$ cat config.mk
export PLATFORM = asap7
export DESIGN_NAME = pipe_stage_buf
export DESIGN_NICKNAME = d
export VERILOG_FILES = /design/src/rtl/pipe_stage_buf.sv
export SDC_FILE = /design/constraint.sdc
export NUM_CORES = 1
export LEC_CHECK = 0
export BUFFER_PORTS_ARGS = -buffer_cell BUFx2_ASAP7_75t_R
export CAP_MARGIN = 10
export CORE_MARGIN = 1.2
export CORE_UTILIZATION = 28
export CORNER = BC
export DETAILED_ROUTE_END_ITERATION = 6
export SLEW_MARGIN = 20
export SYNTH_ARGS = -nofsm -noshare
export SYNTH_HDL_FRONTEND = slang
export SYNTH_SLANG_ARGS = --single-unit
$ cat constraint.sdc
# times in ps, capacitances in fF
create_clock -name CLK -period 385 [get_ports CLK]
set_input_delay 77 -clock CLK [delete_from_list [all_inputs] [get_ports CLK]]
set_output_delay 77 -clock CLK [all_outputs]
set_load 0.5 [all_outputs]
$ cat src/rtl/pipe_stage_buf.sv
// pipe_stage_buf
//   Elastic pipeline-stage register built as a 2-entry skid buffer. It carries a
//   DATA_W-bit packed stage bundle with valid/ready handshaking on both sides.
//   in_ready comes from registered state only, so there is no combinational path
//   from out_ready back to in_ready. A synchronous flush squashes the stage into
//   an all-zero bubble. Two saturating event counters count stalls and flushes.
//
// Ports
//   CLK        clock
//   nRST       asynchronous active-low reset
//   in_valid   upstream bundle valid
//   in_ready   stage can accept (decoded from registered state)
//   in_data    upstream bundle
//   out_valid  head bundle valid
//   out_ready  downstream accepts head
//   out_data   head bundle, all zeros while out_valid=0
//   flush      synchronous squash of all held and incoming data
//   cnt_clr    synchronous clear of both counters (wins over increment)
//   occupancy  entries held: 0, 1 or 2
//   stall_cnt  cycles with out_valid=1 and out_ready=0, saturating
//   flush_cnt  cycles with flush=1, saturating
module pipe_stage_buf #(
  parameter int DATA_W = 32,
  parameter int CNT_W  = 16
) (
  input  logic              CLK,
  input  logic              nRST,
  input  logic              in_valid,
  output logic              in_ready,
  input  logic [DATA_W-1:0] in_data,
  output logic              out_valid,
  input  logic              out_ready,
  output logic [DATA_W-1:0] out_data,
  input  logic              flush,
  input  logic              cnt_clr,
  output logic [1:0]        occupancy,
  output logic [CNT_W-1:0]  stall_cnt,
  output logic [CNT_W-1:0]  flush_cnt
);

  typedef enum logic [1:0] {
    EMPTY = 2'd0,
    ONE   = 2'd1,
    FULL  = 2'd2
  } state_t;

  localparam logic [DATA_W-1:0] DATA_ZERO = {DATA_W{1'b0}};
  localparam logic [CNT_W-1:0]  CNT_ZERO  = {CNT_W{1'b0}};
  localparam logic [CNT_W-1:0]  CNT_ONE   = {{(CNT_W-1){1'b0}}, 1'b1};
  localparam logic [CNT_W-1:0]  CNT_MAX   = {CNT_W{1'b1}};

  state_t            state_q, state_d;
  logic [DATA_W-1:0] main_q, main_d;
  logic [DATA_W-1:0] skid_q, skid_d;
  logic [CNT_W-1:0]  stall_cnt_q, stall_cnt_d;
  logic [CNT_W-1:0]  flush_cnt_q, flush_cnt_d;

  logic in_fire_s;
  logic out_fire_s;
  logic stall_s;

  // Saturating increment: holds at all-ones instead of wrapping.
  function automatic logic [CNT_W-1:0] sat_inc(input logic [CNT_W-1:0] v);
    logic [CNT_W-1:0] r;
    if (v == CNT_MAX) begin
      r = CNT_MAX;
    end else begin
      r = v + CNT_ONE;
    end
    return r;
  endfunction

  // Output decode from registered state only.
  always_comb begin
    out_valid = (state_q != EMPTY);
    in_ready  = (state_q != FULL);
    out_data  = main_q;
    case (state_q)
      EMPTY:   occupancy = 2'd0;
      ONE:     occupancy = 2'd1;
      FULL:    occupancy = 2'd2;
      default: occupancy = 2'd0;
    endcase
    stall_cnt = stall_cnt_q;
    flush_cnt = flush_cnt_q;
  end

  assign in_fire_s  = in_valid & in_ready;
  assign out_fire_s = out_valid & out_ready;
  assign stall_s    = out_valid & ~out_ready;

  // Next-state for the buffer; flush overrides every handshake and zeroes both entries.
  always_comb begin
    state_d = state_q;
    main_d  = main_q;
    skid_d  = skid_q;
    if (flush) begin
      state_d = EMPTY;
      main_d  = DATA_ZERO;
      skid_d  = DATA_ZERO;
    end else begin
      case (state_q)
        EMPTY: begin
          if (in_fire_s) begin
            state_d = ONE;
            main_d  = in_data;
          end else begin
            state_d = EMPTY;
          end
        end
        ONE: begin
          if (in_fire_s && out_fire_s) begin
            state_d = ONE;
            main_d  = in_data;
          end else if (in_fire_s) begin
            state_d = FULL;
            skid_d  = in_data;
          end else if (out_fire_s) begin
            // Zero the head on drain so a bubble reads as a NOP.
            state_d = EMPTY;
            main_d  = DATA_ZERO;
          end else begin
            state_d = ONE;
          end
        end
        FULL: begin
          if (out_fire_s) begin
            state_d = ONE;
            main_d  = skid_q;
            skid_d  = DATA_ZERO;
          end else begin
            state_d = FULL;
          end
        end
        default: begin
          state_d = EMPTY;
          main_d  = DATA_ZERO;
          skid_d  = DATA_ZERO;
        end
      endcase
    end
  end

  // Next-state for the event counters; clear beats increment, flush leaves them alone.
  always_comb begin
    stall_cnt_d = stall_cnt_q;
    flush_cnt_d = flush_cnt_q;
    if (cnt_clr) begin
      stall_cnt_d = CNT_ZERO;
      flush_cnt_d = CNT_ZERO;
    end else begin
      if (stall_s) begin
        stall_cnt_d = sat_inc(stall_cnt_q);
      end else begin
        stall_cnt_d = stall_cnt_q;
      end
      if (flush) begin
        flush_cnt_d = sat_inc(flush_cnt_q);
      end else begin
        flush_cnt_d = flush_cnt_q;
      end
    end
  end

  // State, data and counter registers with asynchronous reset.
  always_ff @(posedge CLK or negedge nRST) begin
    if (!nRST) begin
      state_q     <= EMPTY;
      main_q      <= DATA_ZERO;
      skid_q      <= DATA_ZERO;
      stall_cnt_q <= CNT_ZERO;
      flush_cnt_q <= CNT_ZERO;
    end else begin
      state_q     <= state_d;
      main_q      <= main_d;
      skid_q      <= skid_d;
      stall_cnt_q <= stall_cnt_d;
      flush_cnt_q <= flush_cnt_d;
    end
  end

endmodule

### Yosys cells after proc, flatten, opt, wreduce, memory -nomap -nowiden

Cells that the tools add are included.

* add/subtract/negate cells: 2
* eq/ne operators: 12
* multiplexer cells: 24
* bitwise operators: 4
* reductions and logical operators: 7

Operators with widths (number)
* $mux W32: 8
* $pmux W32 S3: 2
* $mux W16: 6
* $add A16 B1 Y16 const B: 2
* $eq A16 B16 Y1 const B: 2
* $ne A3 B3 Y1 const B: 4
* $mux W2: 4
* $ne A4 B4 Y1 const B: 2
* $reduce_and A4 Y1: 2
* $pmux W2 S3: 1
* $reduce_bool A2 Y1: 3
* $ne A2 B2 Y1 const B: 2
* $pmux W2 S2: 1
* $and A1 B1 Y1: 3
* $eq A2 B1 Y1 const B: 1
* $eq A2 B2 Y1 const B: 1
* $logic_not A2 Y1: 1
* $mux W1: 2
* $logic_and A1 B1 Y1: 1
* $not A1 Y1: 1

* flip-flop bits (word level): 98
* bits of input ports: 38
* output and inout bits: 68
* word-level logic and storage cells: 54

### Longest topological paths before layout

Gate-level depths: netlist of run 1.

* depth after elaboration: 7
* gate-level depth with buffers: 7
* depth with buffers taken out: 5

### Worst setup path before layout of run 1

OpenSTA, ideal clock, no wires.

* path kind: register to output
* start: register state_q[1]
* end: output in_ready
* arrival time: 144.1 ps
* data required time: 308.0 ps
* path slack: 163.9 ps
* cell stages (with the launch flop): 7
* buffers on the path: 3
* cell sequence: DFFASRHQNx1 -> BUFx2 -> INVx1 -> AND2x2 -> BUFx3 -> BUFx2 -> INVx1

* word-level cells in the longest chain between the ends: 1

RTL lines
* from (decl): line 52 `state_t state_q, state_d;`
* from (signal assigned): line 174 `state_q <= state_d;`
* $ne A2 B2 Y1: line 76 `in_ready = (state_q != FULL);`
* to (decl): line 29 `output logic in_ready,`

Every way passes these cells.

### Final worst setup path of run 1

Same ends and word-level chain as after synthesis.

==> results of run 1 <==
layer usage:
metal / up-vias / part of all wire [%]
M7: - / 0
M6: 0 / 0
M5: 0 / 3.6
M4: 64 / 11
M3: 314 / 47
M2: 3038 / 39
M1: 2011 / -
cell usage in the layout (no fill, tap or decap), types with 9 or more instances in the layout:
cell / n
INVx1: 116
BUFx2: 105
DFFASRHQNx1: 98
TIEHIx1: 98
AO32x1: 48
OAI22x1: 32
OR3x1: 26
AOI22x1: 24
AO21x1: 16
NAND2x1: 15
OR2x2: 14
OA211x2: 9
BUFx4: 9
per-stage QoR:
step                cells  worst slack [ps]
finish                806             102.2
global route          806             94.40
CTS                   806             101.2
detailed placement    790             105.2
global placement      789             107.7
floorplan             599             163.9
Yosys cell counts, types with 2 or more instances:
| cell | count |
|---|---|
| AND2x2 | 5 |
| AND3x1 | 8 |
| AO21x1 | 16 |
| AO221x1 | 4 |
| AO32x1 | 48 |
| AOI21x1 | 3 |
| AOI221x1 | 2 |
| AOI22x1 | 24 |
| BUFx2 | 33 |
| BUFx3 | 3 |
| BUFx6f | 2 |
| DFFASRHQNx1 | 98 |
| INVx1 | 116 |
| NAND2x1 | 15 |
| NOR2x1 | 8 |
| NOR3x1 | 2 |
| OA211x2 | 9 |
| OA21x2 | 7 |
| OAI21x1 | 8 |
| OAI22x1 | 32 |
| OR2x2 | 14 |
| OR3x1 | 26 |
| OR3x2 | 2 |
| OR3x4 | 2 |
| OR4x1 | 7 |
| OR5x1 | 2 |
kinds of logic after synthesis:
family          after synthesis  synth area share (%)
flops                        98                 50.54
other cells                   1               0.05950
xor+xnor                      1                0.2380
buf+inv                     154                 10.93
simple gates                 93                 11.70
compound gates              155                 26.54
critical path: cells and delay by family, from the launching register on:
kind                   cells  cell delay (ps)
buffers and inverters      3               59
flip-flops                 1               65
AND/OR/NAND/NOR            1               31
report_power, final:
group          leakage, nW  switching (W)  internal [W]  total [W]
Sequential            10.0      0.0000139      0.000246   0.000260
Clock                 1.45       0.000161     0.0000776   0.000239
Combinational         25.3      0.0000790     0.0000483   0.000127
worst max path at each step:
stage,from,endpoint,slack [ps],cells after the start
after floorplan,state_q[1],in_ready,164,6
after global placement,out_ready,out_data[14],108,6
after detailed placement,out_ready,out_data[14],105,6
after CTS,state_q[1],in_ready,101,4
after global routing,state_q[1],in_ready,94,4
final,state_q[1],in_ready,102,4
state kept, by name, summed over array words and instances, names as in the netlist:
name / cells
out_data: 32
flush_cnt: 16
skid_q: 32
state_q: 2
stall_cnt: 16
cell type report:
| class | count | share of cell area [%] |
|---|---|---|
| inverter | 116 | 5.677 |
| clock buffer | 9 | 1.028 |
| tie | 98 | 4.796 |
| sequential | 98 | 41.57 |
| tap | 118 | 3.850 |
| multi-input combinational | 249 | 31.65 |
| clock inverter | 7 | 2.088 |
| timing repair buffer | 111 | 9.347 |
==> flow_metrics.py, run 1 <==
metrics = {
    "sta": {
        "fmaxAchievable_mhz": 3537,
        "period_share_pct": 73.44,
        "hold_ws_ps": 36.95,
        "fin_tns_setup_ps": 0,
        "slew_violations": 0,
        "rsz0062_at_grt": "false",
        "fin_skew_ps": 4.428,
        "finalHoldViolCount": 0,
        "finalSetupViolations": 0,
        "max_slew_margin_pct": 49.19,
        "layout_min_cycle_time_ps": 282.8,
        "worst_pin_slew_ps": 162.6,
    },
    "layout": {
        "syn2layout_area_growth_pct": 21.58,
        "final_nets": 721,
        "final_cell_area_um2": 89.38,
        "fillers": 1290,
        "multiInputGateArea_um2": 28.29,
        "final_core_util_pct": 34.75,
        "drive_gt1_share_pct": 24.42,
        "seq_area_um2": 37.15,
        "n_antenna_cell": 0,
    },
    "logic_synthesis": {
        "syn_area_um2": 73.51,
        "yosysUniqueCellTypes": 32,
        "synth-seq-area-share_pct": 50.54,
        "yosysWarnings": 1,
        "async_flop_share_pct": 100.0,
        "avgSynthCellArea_um2": 0.1464,
        "synthFlopType": "DFFASRHQNx1",
        "netlist.top_cell.by_area": "DFFASRHQNx1",
        "synthTopCellsByArea": "DFFASRHQNx1 51%, AO32x1 7.6%, INVx1 6.9%, OAI22x1 6.3%, AOI22x1 4.8%",
        "yosys.area.top_type_share_pct": 50.54,
        "synth_cells": 502,
        "synth.ff_latch_count": 98,
    },
    "global_routing": {
        "grt_max_degree": 64,
        "track_usage_pct": 5.961,
        "grt_pass1_wl_um": 2635,
        "grtUsagem2_pct": 13.32,
        "top_usage_layer": "M2",
        "grt-ovfl-total": 0,
        "first_global_vias": 4970,
        "groute.layer.m4.usage_pct": 2.634,
        "m3_usage_pct": 11.72,
    },
    "clock_tree": {
        "clock_path_buffers": 2,
        "cts_max_level": 3,
        "cts_setup_buffers": 0,
        "cts.sinks": 98,
        "cts-root-buf": "BUFx4",
        "clk_pin_slew_worst_paths_ps": 27,
        "cts_resized": 0,
        "holdBufCountCts": 0,
        "cts_buffers": 9,
        "insertion_delay_ps": 51,
        "cts_tree": "built",
    },
    "floorplan": {
        "io_pins": 106,
        "start_util_pct": 28.58,
        "rows": 59,
        "die_w_um": 18.60,
        "dieArea_um2": 346.1,
        "fp.dieH_um": 18.60,
        "coreArea_um2": 257.2,
    },
    "place": {
        "placed_cell_area_um2": 86.59,
        "globalplace.congestion": 0.5229,
        "port_buffers": 105,
        "dp_hpwl_um": 1181,
    },
    "worst_hold_path": {
        "holdPathEnd": "out_data[31]",
        "hold_path.class": "in -> reg",
        "holdPathStages": 3,
        "worstHoldStart": "in_data[31]",
    },
    "setup_path": {
        "worstSetupStartpointType": "register",
        "path_max_fanout": 12,
        "end_kind": "primary output",
        "path_cells": "INVx1, AND2x2, INVx1, BUFx2",
        "slowest_stage": "DFFASRHQNx1",
        "cp_common_cell": "INVx1",
        "crit_required_ps": 308,
        "ff2ff_setup_slack_ps": 116,
        "worstPathArrival_ps": 206,
        "reg2reg_from": "state_q[0]",
        "rr_endpoint": "out_data[18]",
        "critPathKind": "reg -> out",
        "r2r_cells": 5,
        "slowest_delay_ps": 65,
    },
    "drt": {
        "vias": 5427,
        "viasPerCell": 6.733,
        "routed_wl_um": 1706,
        "drtPass1Iterations": 4,
        "wl_m3_um": 801,
        "drt_iter0_drc": 161,
        "post_drt_wl_per_cell_um": 2.117,
        "drc": 0,
        "m4_length_um": 185,
        "antenna_left": 0,
        "wl_m2_um": 658,
    },
    "run_status": {
        "status": "finished, final reports clean",
    },
    "flow_run": {
        "maxCapViolCount": 0,
    },
    "power": {
        "pwr_density_cell_mw_per_mm2": 7001,
        "vdd_drop_max_mv": 2.576,
        "finalPower_w": 0.0006257,
        "p_leak_nw": 36.79,
    },
}
No activity file was read; power rests on OpenSTA's default activity.
==> inputs of run 2 (changes only) <==
ABC_AREA = 1   (was default)
clock period = 260 ps   (was 385 ps; I/O delays follow)
==> run 2 against run 1 <==
Effect of this change:
- total power increased by 60%
- synthesized cell count grew 40%
- critical path depth is the same
- flip-flop and latch count did not move
- die area increased by 24%
- core utilization fell by 1.4 points
- worst setup slack worse by 87 ps
- clock power grew 51%
- global-route usage grew 0.13 points
- largest power group unchanged
- first-iteration DRC count decreased by 32%
==> flow_metrics.py, run 2 <==
metrics = {
    "setup_path": {
        "reg2reg_from": "state_q[0]",
        "crit_required_ps": 208,
        "slowest_stage": "DFFASRHQNx1",
        "worstSetupStartpointType": "register",
        "path_cells": "INVx3, BUFx6f, AND2x2, BUFx2",
        "critPathKind": "reg -> out",
        "ff2ff_setup_slack_ps": 39,
        "cp-startpoint": "state_q[0]",
        "path_buf_inv": 3,
        "slowest_delay_ps": 51,
        "worstPathArrival_ps": 193,
        "cp_top_family": "buffers and inverters",
        "end_kind": "primary output",
        "path_max_fanout": 18,
    },
    "clock_tree": {
        "cts.sinks": 98,
        "cts_buffers": 9,
        "clk_pin_slew_worst_paths_ps": 26,
        "clock_path_buffers": 2,
        "cts_tree": "built",
        "insertion_delay_ps": 52,
        "cts-root-buf": "BUFx4",
        "cts_max_level": 3,
    },
    "layout": {
        "final_common_cell": "INVx1",
        "most-common-layout-cells": "144 x INVx1, 106 x BUFx2, 98 x DFFASRHQNx1, 98 x TIEHIx1, 94 x NAND2x1",
        "syn2layout_area_growth_pct": 17.54,
        "seq_area_um2": 37.15,
        "final_nets": 940,
        "fillers": 1616,
        "multiInputGateArea_um2": 45.48,
        "final_core_util_pct": 33.39,
        "drive_gt1_share_pct": 20.40,
        "n_antenna_cell": 0,
    },
    "floorplan": {
        "coreArea_um2": 329.2,
        "dieArea_um2": 427.5,
        "die_w_um": 20.68,
        "start_util_pct": 28.41,
        "fp.dieH_um": 20.68,
        "io_pins": 106,
        "rows": 67,
    },
    "logic_synthesis": {
        "synthTopCellsByArea": "DFFASRHQNx1 40%, OAI21x1 10%, NAND2x1 8.8%, INVx1 6.7%, AOI21x1 6.5%",
        "synth_cells": 705,
        "yosysWarnings": 1,
        "yosys.area.top_type_share_pct": 39.72,
        "syn_area_um2": 93.53,
        "yosysUniqueCellTypes": 30,
        "synth.ff_latch_count": 98,
        "netlist.top_cell.by_area": "DFFASRHQNx1",
        "synth-seq-area-share_pct": 39.72,
        "yosys-top-cells-count": "144 x INVx1, 98 x DFFASRHQNx1, 94 x NAND2x1, 81 x OAI21x1, 52 x AOI21x1",
        "synthFlopType": "DFFASRHQNx1",
        "async_flop_share_pct": 100.0,
        "avgSynthCellArea_um2": 0.1327,
        "synthMostInstantiatedCell": "INVx1",
    },
    "power": {
        "clkPwrFrac_pct": 36.2,
        "power_frac_comb_pct": 25.7,
        "switchingPower_w": 0.0004063,
        "pwr-share-seq_pct": 38.1,
        "vdd_drop_max_mv": 3.528,
        "pwr_density_cell_mw_per_mm2": 9080,
        "netSwitchingFraction_pct": 40.70,
        "finalPower_w": 0.0009982,
        "p_leak_nw": 49.48,
        "p_int_w": 0.0005919,
    },
    "drt": {
        "drtPass1Iterations": 2,
        "routed_wl_um": 2094,
        "drc": 0,
        "viasPerCell": 6.335,
        "post_drt_wl_per_cell_um": 2.012,
        "wl_m3_um": 1030,
        "wl_m2_um": 832,
        "m4_length_um": 176,
        "vias": 6595,
        "drt_iter0_drc": 110,
        "antenna_left": 0,
    },
    "global_routing": {
        "track_usage_pct": 6.093,
        "grt_max_degree": 49,
        "first_global_vias": 6303,
        "grt_pass1_wl_um": 3333,
        "grt-ovfl-total": 0,
    },
    "place": {
        "globalplace.congestion": 0.5140,
        "port_buffers": 105,
        "dp_hpwl_um": 1571,
    },
    "sta": {
        "worst_pin_slew_ps": 92.18,
        "fmaxAchievable_mhz": 4079,
        "max_slew_margin_pct": 71.19,
        "fin_skew_ps": 4.562,
        "layout_min_cycle_time_ps": 245.1,
        "period_share_pct": 94.29,
        "finalSetupViolations": 0,
        "fin_tns_setup_ps": 0,
        "rsz0062_at_grt": "false",
        "slew_violations": 0,
        "finalHoldViolCount": 0,
    },
    "worst_hold_path": {
        "hold_path.class": "in -> async",
    },
    "flow_run": {
        "maxCapViolCount": 0,
    },
    "run_status": {
        "status": "finished, final reports clean",
    },
}
## run 2: cell type report
cell class                      count  share of cell area [%]
Clock buffer                       10                   1.048
Timing Repair Buffer              126                   9.045
Multi-Input combinational cell    416                   41.37
Clock inverter                      6                   1.008
Tie cell                           98                   3.899
Tap cell                          134                   3.554
Inverter                          153                   6.286
Sequential cell                    98                   33.79
## run 2: path summary, 6_finish.rpt
path	end	cells after the start
min in group CLK	state_q[0]	2
hold reg to reg	skid_q[7]	1
setup reg to reg	out_data[31]	7
hold / removal	out_data[3]	2
max in group asynchronous	out_data[16]	3
setup / recovery	occupancy[0]	4
## run 2: per-layer routing
metal / GRT usage, % / vias up / share of wire [%]
M1: - / 2553 / -
M2: 13.85 / 3692 / 40
M4: 2.240 / 57 / 8.4
M6: 0 / 0 / 0
M3: 12.25 / 293 / 49
M7: 0 / - / 0
M5: 1.358 / 0 / 2.6
## run 2: through the flow
stage	instance area [µm²]	instances	setup WS [ps]	hold slack (ps)
final	109.9	1041	14.86	12.34
after global routing	109.9	1041	4.343	7.914
after CTS	109.9	1041	2.973	9.543
after detailed placement	107.5	1023	34.88	38.23
after global placement	107.5	1023	33.23	38.20
after floorplan	97.77	802	72.36	35.10
## run 2: cell families (layout without fill, tap and decap cells)
logic type	Yosys count	after routing	share of synthesized area [%]
buffers and inverters	190	295	11.61
DFF	98	98	39.72
xor gates and xnor gates	4	4	0.6859
adders and majority gates	1	1	0.1403
other	1	98	0.04677
AOI/OAI and AO/OA	217	217	28.67
and+or+nand+nor	194	194	19.13
## run 2: what timing repair did
| item | in CTS | in global routing |
|---|---|---|
| hold endpoints to repair | 10 | 0 |
| pin swaps | 0 | 0 |
| resized for setup | 0 | 2 |
| hold buffers | 1 | 0 |
| setup endpoints to repair | 1 | 1 |
| setup buffers | 1 | 0 |
## run 2: power by group through the flow
stage                     clock network (W)  logic [W]  registers (W)
after global placement                    0   0.000256       0.000393
final                              0.000361   0.000256       0.000381
after global routing               0.000383   0.000274       0.000382
after detailed placement                  0   0.000257       0.000393
after floorplan                           0   0.000189       0.000391
after CTS                          0.000371   0.000259       0.000381
==> inputs of run 3 (changes only) <==
CTS_BUF_LIST = BUFx8_ASAP7_75t_R   (was default)
CTS_CLUSTER_SIZE = 8   (was default)
==> run 3 against run 2 <==
Effect of this change:
- largest power group is now the clock network
- die area is the same
- critical path type unchanged
- sequential share of layout area shrank 0.12 points
- total power grew 5.6%
- non-clock buffer count shrank 1
- critical path depth is the same
- core utilization grew 0.12 points
==> flow_metrics.py, run 3 (synthesized netlist as in run 2, its figures left out) <==
metrics = {
    "run_status": {
        "status": "finished, final reports clean",
    },
    "layout": {
        "drive_gt1_share_pct": 20.31,
        "most-common-layout-cells": "144 x INVx1, 105 x BUFx2, 98 x DFFASRHQNx1, 98 x TIEHIx1, 94 x NAND2x1",
        "final_common_cell": "INVx1",
        "fillers": 1611,
        "n_antenna_cell": 0,
        "final_nets": 939,
        "seq_area_um2": 37.15,
        "syn2layout_area_growth_pct": 17.94,
        "multiInputGateArea_um2": 45.48,
    },
    "floorplan": {
        "io_pins": 106,
        "rows": 67,
        "start_util_pct": 28.41,
        "fp.dieH_um": 20.68,
        "coreArea_um2": 329.2,
        "die_w_um": 20.68,
        "dieArea_um2": 427.5,
    },
    "power": {
        "pwr-share-seq_pct": 36.3,
        "p_leak_nw": 49.88,
        "netSwitchingFraction_pct": 39.15,
        "clkPwrFrac_pct": 39.5,
        "power_frac_comb_pct": 24.2,
        "vdd_drop_max_mv": 3.759,
        "p_int_w": 0.0006412,
        "pwr_density_cell_mw_per_mm2": 9553,
        "switchingPower_w": 0.0004126,
    },
    "sta": {
        "max_slew_margin_pct": 69.48,
        "fmaxAchievable_mhz": 3962,
        "slew_violations": 0,
        "fin_tns_setup_ps": 0,
        "fin_ws_ps": 7.632,
        "layout_min_cycle_time_ps": 252.4,
        "rsz0062_at_grt": "false",
        "period_share_pct": 97.06,
        "fin_skew_ps": 4.196,
        "finalSetupViolations": 0,
        "worst_pin_slew_ps": 97.66,
        "finalHoldViolCount": 0,
    },
    "clock_tree": {
        "clock_path_buffers": 2,
        "insertion_delay_ps": 45,
        "cts_buffers": 9,
        "cts.sinks": 98,
        "cts_max_level": 3,
        "cts-root-buf": "BUFx8",
        "cts_tree": "built",
        "clk_pin_slew_worst_paths_ps": 18,
    },
    "setup_path": {
        "critPathKind": "reg -> out",
        "worstPathArrival_ps": 200,
        "slowest_delay_ps": 53,
        "slowest_stage": "DFFASRHQNx1",
        "cp_top_family": "buffers and inverters",
        "path_max_fanout": 18,
        "end_kind": "primary output",
        "path_cells": "INVx3, BUFx4f, AND2x2, BUFx2",
        "worstSetupStartpointType": "register",
        "crit_required_ps": 208,
        "path_buf_inv": 3,
    },
    "global_routing": {
        "grt_pass1_wl_um": 3325,
        "first_global_vias": 6275,
        "track_usage_pct": 6.090,
        "grt_max_degree": 49,
        "grt-ovfl-total": 0,
    },
    "drt": {
        "routed_wl_um": 2090,
        "viasPerCell": 6.369,
        "antenna_left": 0,
        "wl_m2_um": 842,
        "drt_iter0_drc": 147,
        "drtPass1Iterations": 3,
        "m4_length_um": 170,
        "wl_m3_um": 1021,
        "vias": 6624,
        "post_drt_wl_per_cell_um": 2.010,
        "drc": 0,
    },
    "place": {
        "port_buffers": 105,
        "place_ws_ps": 34.88,
        "globalplace.congestion": 0.5140,
        "dp_hpwl_um": 1571,
    },
    "flow_run": {
        "maxCapViolCount": 0,
    },
    "worst_hold_path": {
        "hold_path.class": "in -> async",
    },
}
==> run 3: cell type report <==
| cell class | count | share of cell area (%) |
|---|---|---|
| inverter | 153 | 6.265 |
| timing repair buffer | 125 | 8.922 |
| sequential | 98 | 33.68 |
| tie | 98 | 3.886 |
| tap | 134 | 3.542 |
| clock inverter | 7 | 1.057 |
| multi-input combinational | 416 | 41.22 |
| clock buffer | 9 | 1.427 |
==> run 3: through the flow <==
step / hold WS (ps) / power [W] / cells / area [µm²] / util, %
2_1_floorplan: 35.10 / 0.0005802 / 802 / 97.77 / -
3_3_place_gp: 38.20 / 0.0006489 / 1023 / 107.5 / 32.64
3_5_place_dp: 38.23 / 0.0006500 / 1023 / 107.5 / 32.64
4_1_cts: 8.262 / 0.001067 / 1039 / 110.2 / 33.47
5_1_grt: 8.880 / 0.001095 / 1040 / 110.3 / 33.51
6_report: 10.08 / 0.001054 / 1040 / 110.3 / 33.51
==> run 3: what timing repair did <==
action | 4_1_cts | 5_1_grt
setup endpoints to repair | 0 | 1
setup buffers | 0 | 1
resized for setup | 0 | 1
hold buffers | 0 | 0
endpoints found under the hold margin | 0 | 0
==> run 3: worst reg2reg max path: cells and delay by family (launching register included) <==
family / cells / stage delay, ps
buffers and inverters: 3 / 68
AO/OA/AOI/OAI: 2 / 34
AND/OR/NAND/NOR: 2 / 55
flip-flops: 1 / 54
==> run 3: final timing paths <==
kind | startpoint | to | slack (ps) | cells past startpoint
setup / recovery | state_q[0] | occupancy[0] | 8 | 4
hold / removal | nRST | out_data[3] | 10 | 1
setup reg to reg | state_q[0] | out_data[28] | 34 | 7
hold reg to reg | skid_q[7] | skid_q[7] | 38 | 1
max in group asynchronous | nRST | skid_q[18] | 180 | 2
min in group CLK | flush | state_q[0] | 22 | 2
==> run 3: layer usage <==
metal	track usage (%)	part of all wire (%)	vias to the layer above
M7	0	0	-
M6	0	0	0
M5	1.470	2.7	0
M4	2.186	8.1	63
M3	12.16	49	284
M2	13.89	40	3726
M1	-	-	2551
==> run 3: power by group through the flow <==
stage               clock (W)  sequential [W]  combinational [W]
floorplan                   0        0.000391           0.000189
global placement            0        0.000393           0.000256
CTS                  0.000425        0.000384           0.000258
global route         0.000438        0.000384           0.000273
detailed placement          0        0.000393           0.000257
finish               0.000416        0.000383           0.000255
